--- src/rtl/gray_to_binary_stream.sv ---
// Gray-to-binary decoder with a 2-entry skid buffer on the output and a registered ready.
// Define GRAY_SEQ_CHECK_EN to build in the Hamming-distance-1 sequence checker on accepted words.
module gray_to_binary_stream #(
    parameter int WIDTH = 4
) (
    input  logic             clk,
    input  logic             rst_n,
    input  logic             gry_valid,
    input  logic [WIDTH-1:0] gry,
    output logic             gry_ready,
    output logic             bin_valid,
    output logic [WIDTH-1:0] bin,
    input  logic             bin_ready,
    output logic [15:0]      word_cnt,
    input  logic             err_clr,
    output logic             seq_err,
    output logic [7:0]       err_cnt
);

    function automatic logic [WIDTH-1:0] gray_decode(input logic [WIDTH-1:0] g);
        logic [WIDTH-1:0] b;
        b[WIDTH-1] = g[WIDTH-1];
        for (int i = WIDTH - 2; i >= 0; i--) begin
            b[i] = b[i+1] ^ g[i];
        end
        return b;
    endfunction

    logic [WIDTH-1:0] data_q [2];
    logic             wr_ptr_q;
    logic             rd_ptr_q;
    logic [1:0]       count_q, count_d;
    logic             gry_ready_q, gry_ready_d;
    logic [15:0]      word_cnt_q;
    logic             accept;
    logic             xfer;

    assign accept = gry_valid && gry_ready_q;
    assign xfer   = (count_q != 2'd0) && bin_ready;

    // Ready is computed from the next occupancy so it can be a flop with no path from bin_ready.
    always_comb begin
        count_d = count_q;
        if (accept && !xfer) begin
            count_d = count_q + 2'd1;
        end else if (!accept && xfer) begin
            count_d = count_q - 2'd1;
        end
        gry_ready_d = (count_d != 2'd2);
    end

    always_ff @(posedge clk or negedge rst_n) begin
        if (!rst_n) begin
            count_q     <= 2'd0;
            wr_ptr_q    <= 1'b0;
            rd_ptr_q    <= 1'b0;
            gry_ready_q <= 1'b0;
            word_cnt_q  <= 16'd0;
        end else begin
            count_q     <= count_d;
            gry_ready_q <= gry_ready_d;
            if (accept) wr_ptr_q <= ~wr_ptr_q;
            if (xfer) begin
                rd_ptr_q   <= ~rd_ptr_q;
                word_cnt_q <= word_cnt_q + 16'd1;
            end
        end
    end

    // NOTE: payload storage has no reset; bin is gated by bin_valid, so stale contents are never visible.
    always_ff @(posedge clk) begin
        if (accept) data_q[wr_ptr_q] <= gray_decode(gry);
    end

    assign gry_ready = gry_ready_q;
    assign bin_valid = (count_q != 2'd0);
    assign bin       = bin_valid ? data_q[rd_ptr_q] : '0;
    assign word_cnt  = word_cnt_q;

`ifdef GRAY_SEQ_CHECK_EN
    logic [WIDTH-1:0] hist_q;
    logic             hist_valid_q;
    logic             seq_err_q;
    logic [7:0]       err_cnt_q;
    logic [WIDTH-1:0] diff;
    logic             one_bit;
    logic             violation;

    // Exactly one differing bit: non-zero and a power of two.
    assign diff      = gry ^ hist_q;
    assign one_bit   = (diff != '0) && ((diff & (diff - WIDTH'(1))) == '0);
    assign violation = accept && hist_valid_q && !one_bit;

    always_ff @(posedge clk or negedge rst_n) begin
        if (!rst_n) begin
            hist_q       <= '0;
            hist_valid_q <= 1'b0;
            seq_err_q    <= 1'b0;
            err_cnt_q    <= 8'd0;
        end else begin
            if (accept) begin
                hist_q       <= gry;
                hist_valid_q <= 1'b1;
            end
            if (err_clr) begin
                seq_err_q <= violation;
                err_cnt_q <= violation ? 8'd1 : 8'd0;
            end else if (violation) begin
                seq_err_q <= 1'b1;
                if (err_cnt_q != 8'hFF) err_cnt_q <= err_cnt_q + 8'd1;
            end
        end
    end

    assign seq_err = seq_err_q;
    assign err_cnt = err_cnt_q;
`else
    logic unused_err_clr;
    assign unused_err_clr = err_clr;
    assign seq_err        = 1'b0;
    assign err_cnt        = 8'd0;
`endif

endmodule

--- config.mk ---
export PLATFORM = asap7
export DESIGN_NAME = gray_to_binary_stream
export DESIGN_NICKNAME = d
export VERILOG_FILES = /design/src/rtl/gray_to_binary_stream.sv
export SDC_FILE = /design/constraint.sdc
export NUM_CORES = 1
export LEC_CHECK = 0
export BUFFER_PORTS_ARGS = -buffer_cell BUFx2_ASAP7_75t_R
export CAP_MARGIN = 20
export CELL_PAD_IN_SITES_DETAIL_PLACEMENT = 1
export CELL_PAD_IN_SITES_GLOBAL_PLACEMENT = 1
export CORE_MARGIN = 1
export CORE_UTILIZATION = 46
export CORNER = BC
export DETAILED_ROUTE_END_ITERATION = 16
export PLACE_DENSITY = 0.94
export SLEW_MARGIN = 20
export SYNTH_ARGS = -nofsm -noshare
export SYNTH_HDL_FRONTEND = slang
export SYNTH_SLANG_ARGS = --single-unit
--- constraint.sdc ---
# times in ps, capacitances in fF
create_clock -name clk -period 450 [get_ports clk]
set_clock_uncertainty 15 [all_clocks]
set_input_delay 45 -clock clk [delete_from_list [all_inputs] [get_ports clk]]
set_output_delay 45 -clock clk [all_outputs]
set_load 10 [all_outputs]
Word-level counts from Yosys, hierarchy flattened
Memories as Yosys holds them, arrays and structs flattened.
Index checks and enable logic that the tools add are counted.

storage, ports and cells
  word-level logic and storage cells = 27
  register bits = 21
  memory bits (writable) = 8
  bits of input ports = 9
  memories kept = 1

cells by class
  equality and inequality tests = 1
  mux-type cells = 5
  reductions and logical operators = 7
  add/subtract/negate cells = 3
  bitwise gates (word level) = 5

memory list
  memory  depth  bits a word  rd ports  clocked after memory_dff  wr ports  line  RTL
  data_q  2      4            1         0                         1         29    logic [WIDTH-1:0] data_q [2];

operators with widths
  operator                                                            count
  16-bit by 1-bit adder with 16-bit output, second input constant     1
  1-bit logical AND                                                   4
  2-bit 2-to-1 mux                                                    2
  4-bit 2-to-1 mux                                                    1
  1-bit XOR                                                           3
  2-bit by 1-bit adder with 2-bit output, second input constant       1
  1-bit logical NOT                                                   2
  1-bit 2-to-1 mux                                                    2
  2-bit inequality test, second input constant                        1
  1-bit inverter                                                      2
  2-bit nonzero test                                                  1
  2-bit by 1-bit subtractor with 2-bit output, second input constant  1

Longest topological paths before layout
Gate-level depths: netlist (run 1).

  depth in word-level cells = 6
  gate-level depth with buffers = 6
  mapped depth without buffers = 5

Worst setup path before layout (run 1)
Ideal clock, no wire load.

  path kind = flip-flop to output port
  from = reg count_q[1]
  to = out bin[0]
  cell stages (with the launch flop) = 4
  data arrival time = 163.8 ps
  buffers on the path = 0
  slack = 226.2 ps
  cell sequence = DFFASRHQNx1 > AND2x4 > INVx1 > OA211x2

between the ends
  cells in the longest elaborated chain, start to end = 2

ends and longest elaborated chain
  element                 line  RTL
  start, declared         32    logic [1:0] count_q, count_d;
  start signal, assigned  60    count_q <= count_d;
  2-bit nonzero test      76    assign bin_valid = (count_q != 2'd0);
  named net bin_valid     11    output logic bin_valid,
  4-bit 2-to-1 mux        77    assign bin = bin_valid ? data_q[rd_ptr_q] : '0;
  end, declared           12    output logic [WIDTH-1:0] bin,

The timed path passes the listed nets, and every way through them passes these cells.

Worst setup path in the final report (run 1)
  from = reg count_q[0]
  to = out bin[2]

between the ends
  cells in the longest elaborated chain, start to end = 2

ends and longest elaborated chain
  element             line
  2-bit nonzero test  76
  4-bit 2-to-1 mux    77

No other way between the ends.

==> results of run 1 <==
## how the worst max path moves through the flow
stage / startpoint / end / slack [ps] / depth (start not counted)
floorplan: count_q[1] / bin[0] / 226 / 3
global placement: count_q[0] / bin[2] / 235 / 4
detailed placement: count_q[0] / bin[1] / 235 / 4
CTS: count_q[0] / bin[2] / 192 / 4
global route: count_q[0] / bin[2] / 185 / 4
finish: count_q[0] / bin[2] / 194 / 4
## stage by stage
step	worst slack (ps)	total power [mW]	area, um^2	utilization [%]	hold WS [ps]
global placement	235	0.547	26.0	55.7	21.3
global route	185	0.620	26.6	57.0	9.02
CTS	192	0.605	26.5	56.8	1.34
detailed placement	235	0.551	26.0	55.7	21.9
floorplan	226	0.505	23.6	-	13.1
finish	194	0.602	26.6	57.0	10.9
## flip-flops by register name (all words and copies together) (netlist names)
| name | flops |
|---|---|
| wr_ptr_q | 1 |
| rd_ptr_q | 1 |
| count_q | 2 |
| data_q | 8 |
| word_cnt | 16 |
| gry_ready | 1 |
## worst register-to-register path, stage by stage (launching register included)
cell and delay (ps):
DFFASRHQNx1_ASAP7_75t_R 65, AND2x4_ASAP7_75t_R 27, OR3x1_ASAP7_75t_R 42, OR5x1_ASAP7_75t_R 42
XNOR2x1_ASAP7_75t_R 10
## final cells by class
| cell class | count | area (um^2) |
|---|---|---|
| fillers | 337 | 20.1 |
| flip-flops and latches | 29 | 10.3 |
| multi-input cells | 84 | 9.65 |
| repair buffers | 30 | 2.19 |
| well taps | 50 | 1.46 |
| tie cells | 30 | 1.31 |
| inverters | 26 | 1.14 |
| clock buffers | 7 | 0.554 |
## routing by layer
metal  vias to the layer above  track usage, %  share of wire (%)
M7                           -               0                  0
M6                           0               0                  0
M5                           0            3.96                8.1
M4                          33            2.10                7.8
M3                          82            13.4                 51
M2                         765            11.4                 33
M1                         546               -                  -
## cell families after synthesis
group,synth area share (%)
AOI/OAI and AO/OA,8.07
xor gates and xnor gates,16.8
buffers and inverters,10.6
DFF,45.9
other,0.390
and+or+nand+nor,18.2
## Yosys cell counts, drive strengths merged
cell type and n:
AND2 4, AND3 6, AO21 3, AOI21 2
BUF 15, DFFASRHQN 21, DFFHQN 8, INV 26
NAND2 11, NOR2 1, OA21 6, OA211 4
OAI21 2, OR3 12, OR4 8, OR5 2
TIEHI 1, TIELO 1, XNOR2 22, XOR2 1
## where the power goes
part	total (mW)	leakage [nW]	internal [mW]	switching, mW
Combinational	0.338	9.43	0.134	0.204
Clock	0.0547	0.348	0.0231	0.0316
Sequential	0.209	3.68	0.159	0.0502
==> results.cfg, run 1 <==
[outcome]
status = completed

[cells_and_area]
layout.cells.most_common = BUFx2_ASAP7_75t_R
fraction_of_layout_instances_using_a_drive_strength_above_1_pct = 33.5
areaGrowthSynthToFinish_pct = 18.7
finish.cell_count_without_fillers = 256
most-common-layout-cells = BUFx2_ASAP7_75t_R, INVx1_ASAP7_75t_R, DFFASRHQNx1_ASAP7_75t_R, TIEHIx1_ASAP7_75t_R, XNOR2x2_ASAP7_75t_R
insertedDiodeCount = 0
nNetsFinal = 215

[yosys]
synth_cells = 156
synth.yosys.warnings = 1
mean_instance_size_in_the_synthesized_netlist_um2 = 0.144
synth_top_area_share_pct = 35.5
yosysUniqueCellTypes = 23
yosys.area.top_type = DFFASRHQNx1_ASAP7_75t_R
synth_seq_cells = 29
post_synth_instance_area_um2 = 22.4
synthTopCellsByArea = DFFASRHQNx1_ASAP7_75t_R, XNOR2x2_ASAP7_75t_R, DFFHQNx1_ASAP7_75t_R
synth_seq_area_share_pct = 45.9

[global_routing]
total_congestion_overflow_after_global_routing = 0
grt_pass1_vias = 1431
maximum_number_of_pins_on_one_net_before_global_route_repair = 22
globalRouteTotalUtil_pct = 6.32
grt_pass1_wl_um = 615

[place]
port-buffer-count = 29
dp_hpwl_um = 298
place.detailed.instances = 248
place_congestion = 0.521

[sta]
final-setup-viol-count = 0
slew_violations = 0
min_period_over_period_pct = 56.8
timing.setup.tns_ps = 0
final-hold-violation-count = 0
transition_time_of_the_tightest_slew_check_pin_ps = 67.2
max_freq_ghz = 3.91
finalCriticalPeriod_ps = 256
slew-limit-headroom_pct = 79.0
grt_setup_unrepaired = false

[floorplanning]
core.rowCount = 25
floorplan.die.width_um = 8.98
core_um2 = 46.7
floorplan.initialDensity_pct = 48.0
die-height_um = 8.98
design.die.area_um2 = 80.6
floorplan.io_pins = 40

[worst_setup_path]
critical_path_arrival_ps = 196
critical_path.cell_chain = AND2x4 > INVx1 > OA211x2 > BUFx2
path_class = flop to primary output
required_time_at_the_endpoint_of_the_critical_path_ps = 390
critical-path-top-delay-family = flip-flops
setup.worst_path.end_class = primary output
slowest_stage_delay_on_critical_path_ps = 65
slowest_stage = DFFASRHQNx1_ASAP7_75t_R
r2r.worst_path.cells = 4
r2r_slack_ps = 236
buffers_plus_inverters_on_the_worst_setup_path = 2
path_max_fanout = 7
r2r_end = word_cnt[10]
startpoint_type = flop
critical_path.reg2reg.startpoint = count_q[0]

[clock_tree]
clkTransAtPathRegs_ps = 19
insertion_delay_ps = 36
cts_root_buf = BUFx2_ASAP7_75t_R
cts_tree = done
cts.htree.levels = 2
cts_post_setup_buffers_inserted = 0
cts_resized = 0
holdBufCountCts = 0
tritoncts_num_sinks = 29
cts_inserted_buffers = 5
cts.path.max_buffers = 2

[route]
wire_length_per_cell_after_detailed_routing_um = 1.50
detailroute.via_count = 1426
firstDrtPassIters = 2
initialDrtViolationCount = 14
m4_wire_length_um = 30
wirelength_m2_um = 128
routed_via_density = 5.57
totalWireLength_um = 384
m3WireLength_um = 194
remaining_drc_errors = 0
antenna_left = 0

[power]
power.ir.vdd_worst_mv = 3.02
total_leakage_power_nw = 13.4
powerDensity_nw_per_um2 = 22600

[hold_path]
worst_hold_path.num_cells = 2
worst_hold_startpoint = gry[3]
hold_end = data_q[0][3]
hp-class = input pin to flop

[flow_run]
max_cap_violations = 0
(Power assumes the default switching activity.)
==> run 2: changes to the inputs <==
Settings changed: CORE_UTILIZATION 46 to 43, PLACE_DENSITY 0.94 to 0.89.
Clock period 450 ps to 270 ps, I/O delays scaled along.
==> run 2 against run 1 <==
Register-to-register slack lost 180 ps. Combinational power grew 67%. Design area grew 2.6%. Sequential share of layout area fell by 0.99 points. Die area is 5.4% higher. Critical path depth did not move. Core utilization is 2.9 points lower. Clock power increased by 150%. Routed wire length is 1.6% lower. Non-clock buffer count increased by 4. Largest cell class unchanged.
==> results.cfg, run 2 (synthesis gave the netlist of run 1 again) <==
[flow_run]
max_cap_violations = 0

[clock_tree]
cts_post_setup_buffers_inserted = 0
cts.htree.levels = 2
cts_root_buf = BUFx2_ASAP7_75t_R
cts_inserted_buffers = 5
clkTransAtPathRegs_ps = 20
cts_tree = done
cts.path.max_buffers = 2
cts_resized = 0
insertion_delay_ps = 36
tritoncts_num_sinks = 29

[worst_setup_path]
path_max_fanout = 7
path_class = flop to primary output
r2r_slack_ps = 55
setup.worst_path.end_class = primary output
critical_path_arrival_ps = 197
r2r.worst_path.cells = 4
required_time_at_the_endpoint_of_the_critical_path_ps = 228
startpoint_type = flop

[power]
total_switching_power_mw = 0.480
total_leakage_power_nw = 14.0
powerDensity_nw_per_um2 = 38400
power.share.sequential_pct = 33.1
power.ir.vdd_worst_mv = 5.77
share_comb_of_total_power_pct = 54.0
p_int_mw = 0.568
total_power_mw = 1.05
switching_share_pct = 45.8
clock_power_share_pct = 12.9

[cells_and_area]
fraction_of_layout_instances_using_a_drive_strength_above_1_pct = 35.1
areaGrowthSynthToFinish_pct = 21.8
largest_register_ffs = 16
n_fill_cell = 362
layout.cells.most_common = BUFx2_ASAP7_75t_R
insertedDiodeCount = 0
finish.cell_count_without_fillers = 263
nNetsFinal = 219
most-common-layout-cells = BUFx2_ASAP7_75t_R, INVx1_ASAP7_75t_R, DFFASRHQNx1_ASAP7_75t_R, TIEHIx1_ASAP7_75t_R, XNOR2x2_ASAP7_75t_R
layout.cell_area.non_filler_um2 = 27.3

[hold_path]
hp-class = input pin to flop
worst_hold_path.num_cells = 3

[place]
dpl-instance-area_um2 = 26.0
place.detailed.instances = 250
dp_hpwl_um = 291
port-buffer-count = 29
place_congestion = 0.502

[route]
routed_via_density = 5.40
antenna_left = 0
remaining_drc_errors = 0
detailroute.via_count = 1419
totalWireLength_um = 378
firstDrtPassIters = 3
initialDrtViolationCount = 23
wire_length_per_cell_after_detailed_routing_um = 1.44

[global_routing]
grt_pass1_wl_um = 643
globalRouteTotalUtil_pct = 6.02
total_congestion_overflow_after_global_routing = 0
grt_pass1_vias = 1439
maximum_number_of_pins_on_one_net_before_global_route_repair = 22

[sta]
timing.setup.tns_ps = 0
hold_ws_ps = 4.61
max_freq_ghz = 4.18
slew-limit-headroom_pct = 78.8
final-setup-viol-count = 0
min_period_over_period_pct = 88.6
finalCriticalPeriod_ps = 239
slew_violations = 0
final-hold-violation-count = 0
grt_setup_unrepaired = false
transition_time_of_the_tightest_slew_check_pin_ps = 67.9

[outcome]
status = completed

[floorplanning]
floorplan.die.width_um = 9.22
design.die.area_um2 = 85.0
core_um2 = 50.4
die-height_um = 9.22
core.rowCount = 26
floorplan.io_pins = 40
floorplan.initialDensity_pct = 44.4
-- run 2: per-layer routing --
layer	vias up	wire (um)	global-route usage, %
M7	-	0	0
M6	0	0	0
M5	0	24	3.33
M4	30	30	2.66
M3	71	189	12.0
M2	764	133	11.5
M1	554	-	-
-- run 2: path summary, 6_finish.rpt --
kind,start,endpoint
max,count_q[0],bin[2]
min,gry[3],data_q[0][3]
max reg2reg,count_q[0],word_cnt[10]
min reg2reg,data_q[0][2],data_q[0][2]
max in group asynchronous,rst_n,word_cnt[14]
min in group asynchronous,rst_n,word_cnt[6]
-- run 2: layout make-up --
type                            instances  area, um^2  area share [%]
Tap cell                               52        1.52            5.56
Sequential cell                        29        10.3            37.7
Clock buffer                            8       0.904            3.31
Inverter                               26        1.14            4.17
Multi-Input combinational cell         84        9.65            35.4
Tie cell                               30        1.31            4.81
Timing Repair Buffer                   34        2.48            9.08
-- run 2: timing repair --
| item | in CTS | in global routing |
|---|---|---|
| hold buffers | 5 | 0 |
| hold endpoints to repair | 24 | 0 |
| setup endpoints to repair | 0 | 0 |
-- run 2: critical path, cell delays in order (launching register included) --
cell and delay [ps]:
DFFASRHQNx1_ASAP7_75t_R 66, AND2x4_ASAP7_75t_R 26, INVx1_ASAP7_75t_R 17, OA211x2_ASAP7_75t_R 23, BUFx2_ASAP7_75t_R 25
-- run 2: power by group through the flow --
stage                     Clock, mW  Combinational [mW]  Sequential [mW]
final                         0.135               0.566            0.346
after global routing          0.143               0.587            0.353
after CTS                     0.137               0.570            0.347
after detailed placement          0               0.567            0.352
after global placement            0               0.560            0.351
after floorplan                   0               0.519            0.322
-- run 2: stage by stage --
| step | worst slack [ps] | utilization, % |
|---|---|---|
| finish | 30.7 | 54.1 |
| global route | 22.0 | 54.1 |
| CTS | 28.1 | 54.1 |
| detailed placement | 59.0 | 51.6 |
| global placement | 60.2 | 51.6 |
| floorplan | 64.2 | - |
==> run 3: changes to the inputs <==
--- a/config.mk
+++ b/config.mk
@@ -15,4 +15,5 @@
 export DETAILED_ROUTE_END_ITERATION = 16
 export PLACE_DENSITY = 0.89
+export REMOVE_ABC_BUFFERS = 1
 export SLEW_MARGIN = 20
 export SYNTH_ARGS = -nofsm -noshare
--- a/constraint.sdc
+++ b/constraint.sdc
@@ -4,3 +4,3 @@
 set_input_delay 27 -clock clk [delete_from_list [all_inputs] [get_ports clk]]
 set_output_delay 27 -clock clk [all_outputs]
-set_load 10 [all_outputs]
+set_load 1 [all_outputs]
==> run 3 against run 2 <==
Sequential power about the same. Critical endpoint is now bin[1]. Routed wire length is 4.2% lower. Combinational power shrank 35%. Via count fell by 0.14%. Worst setup slack gained 12 ps. Highest routed layer unchanged.
==> results.cfg, run 3 (synthesis gave the netlist of run 1 again) <==
[sta]
max_freq_ghz = 4.41
min_period_over_period_pct = 84.1
transition_time_of_the_tightest_slew_check_pin_ps = 67.7
finalCriticalPeriod_ps = 227
final_critical_path_setup_slack_ps = 43.1
grt_setup_unrepaired = false
final-setup-viol-count = 0
slew_violations = 0
final-hold-violation-count = 0
timing.setup.tns_ps = 0
slew-limit-headroom_pct = 78.8

[route]
detailroute.via_count = 1417
m3WireLength_um = 170
wirelength_m2_um = 146
antenna_left = 0
m4_wire_length_um = 21
routed.top_layer = M5
totalWireLength_um = 362
routed_via_density = 5.39
firstDrtPassIters = 3
remaining_drc_errors = 0
wire_length_per_cell_after_detailed_routing_um = 1.38
initialDrtViolationCount = 40

[cells_and_area]
layout.cells.most_common = BUFx2_ASAP7_75t_R
areaGrowthSynthToFinish_pct = 20.4
insertedDiodeCount = 0
regArea_um2 = 10.3
nNetsFinal = 219
fraction_of_layout_instances_using_a_drive_strength_above_1_pct = 35.1
n_fill_cell = 366
multi_input_area_um2 = 9.65
largest_register_ffs = 16
most-common-layout-cells = BUFx2_ASAP7_75t_R, INVx1_ASAP7_75t_R, DFFASRHQNx1_ASAP7_75t_R, TIEHIx1_ASAP7_75t_R, XNOR2x2_ASAP7_75t_R

[power]
switching_share_pct = 34.8
p_int_mw = 0.524
clock_power_share_pct = 11.5
total_leakage_power_nw = 13.6
power.ir.vdd_worst_mv = 4.70
power.share.sequential_pct = 43.0
share_comb_of_total_power_pct = 45.5
total_switching_power_mw = 0.280
powerDensity_nw_per_um2 = 29800

[worst_setup_path]
startpoint_type = flop
critical_path.cell_chain = AND2x4 > INVx1 > OA211x2 > BUFx2
path_max_fanout = 7
path_class = flop to primary output
critical_path_arrival_ps = 185
slowest_stage = DFFASRHQNx1_ASAP7_75t_R
r2r_slack_ps = 55
setup.worst_path.end_class = primary output
slowest_stage_delay_on_critical_path_ps = 66
required_time_at_the_endpoint_of_the_critical_path_ps = 228

[floorplanning]
die-height_um = 9.22
floorplan.initialDensity_pct = 44.4
floorplan.die.width_um = 9.22
core_um2 = 50.4
design.die.area_um2 = 85.0
core.rowCount = 26
floorplan.io_pins = 40

[clock_tree]
cts.htree.levels = 2
cts_tree = done
cts_root_buf = BUFx2_ASAP7_75t_R
insertion_delay_ps = 37
tritoncts_num_sinks = 29
clkTransAtPathRegs_ps = 20
cts_post_setup_buffers_inserted = 0
cts.path.max_buffers = 2
cts_inserted_buffers = 5
cts_resized = 0

[place]
port-buffer-count = 29
place_congestion = 0.499
dp_hpwl_um = 282
pre_cts_ws_ps = 59.6

[outcome]
status = completed

[global_routing]
grt_pass1_vias = 1419
globalRouteTotalUtil_pct = 5.72
grt_pass1_wl_um = 620
maximum_number_of_pins_on_one_net_before_global_route_repair = 22
total_congestion_overflow_after_global_routing = 0

[flow_run]
max_cap_violations = 0

[hold_path]
hp-class = input pin to flop
[run 3: cell count changes in the layout (fill, tap and decap cells not counted)]
| cell | delta |
|---|---|
| BUFx12_ASAP7_75t_R | -2 |
| BUFx2_ASAP7_75t_R | +2 |
[run 3: repair_timing]
action,CTS,global route
endpoints found under the setup margin,0,0
hold buffers,5,0
hold endpoints to repair,25,0
[run 3: through the flow]
| stage | power, mW | utilization, % | hold WS (ps) | area, um^2 | instances |
|---|---|---|---|---|---|
| final | 0.805 | 53.5 | 3.93 | 27.0 | 263 |
| after global routing | 0.837 | 53.5 | 1.82 | 27.0 | 263 |
| after CTS | 0.811 | 53.5 | 3.33 | 27.0 | 263 |
| after detailed placement | 0.719 | 51.6 | 21.3 | 26.0 | 250 |
| after global placement | 0.713 | 51.6 | 21.0 | 26.0 | 250 |
| after floorplan | 0.624 | - | -4.90 | 22.4 | 169 |
[run 3: critical path: cells and delay by family (launching register included)]
| family | cells | cell delay, ps |
|---|---|---|
| AO/OA/AOI/OAI | 1 | 32 |
| flip-flops | 1 | 66 |
| AND/OR/NAND/NOR | 1 | 20 |
| buffers and inverters | 2 | 30 |
[run 3: final timing paths]
path                               from      endpoint  cells past startpoint
min reg2reg                data_q[1][2]  data_q[1][2]                      1
max reg2reg                  count_q[0]   word_cnt[8]                      4
max                          count_q[0]        bin[1]                      4
min                              gry[3]  data_q[0][3]                      3
max in group asynchronous         rst_n   word_cnt[1]                      3
min in group asynchronous         rst_n   word_cnt[5]                      3
[run 3: layer usage]
| layer | up-vias | GRT usage, % |
|---|---|---|
| M1 | 556 | - |
| M6 | 0 | 0 |
| M7 | - | 0 |
| M3 | 74 | 10.3 |
| M2 | 761 | 12.6 |
| M4 | 26 | 2.04 |
| M5 | 0 | 3.28 |
[run 3: cell type report]
type / instances / area share (%)
clock buffer: 8 / 2.16
inverter: 26 / 4.22
multi-input combinational: 84 / 35.8
sequential: 29 / 38.2
tap: 52 / 5.62
tie: 30 / 4.86
timing repair buffer: 34 / 9.19
[run 3: power groups by stage]
stage	logic [mW]	clock network (mW)	registers (mW)
after floorplan	0.282	0	0.342
after global placement	0.363	0	0.351
after detailed placement	0.367	0	0.352
after CTS	0.369	0.0949	0.347
after global routing	0.384	0.0999	0.353
final	0.366	0.0929	0.346
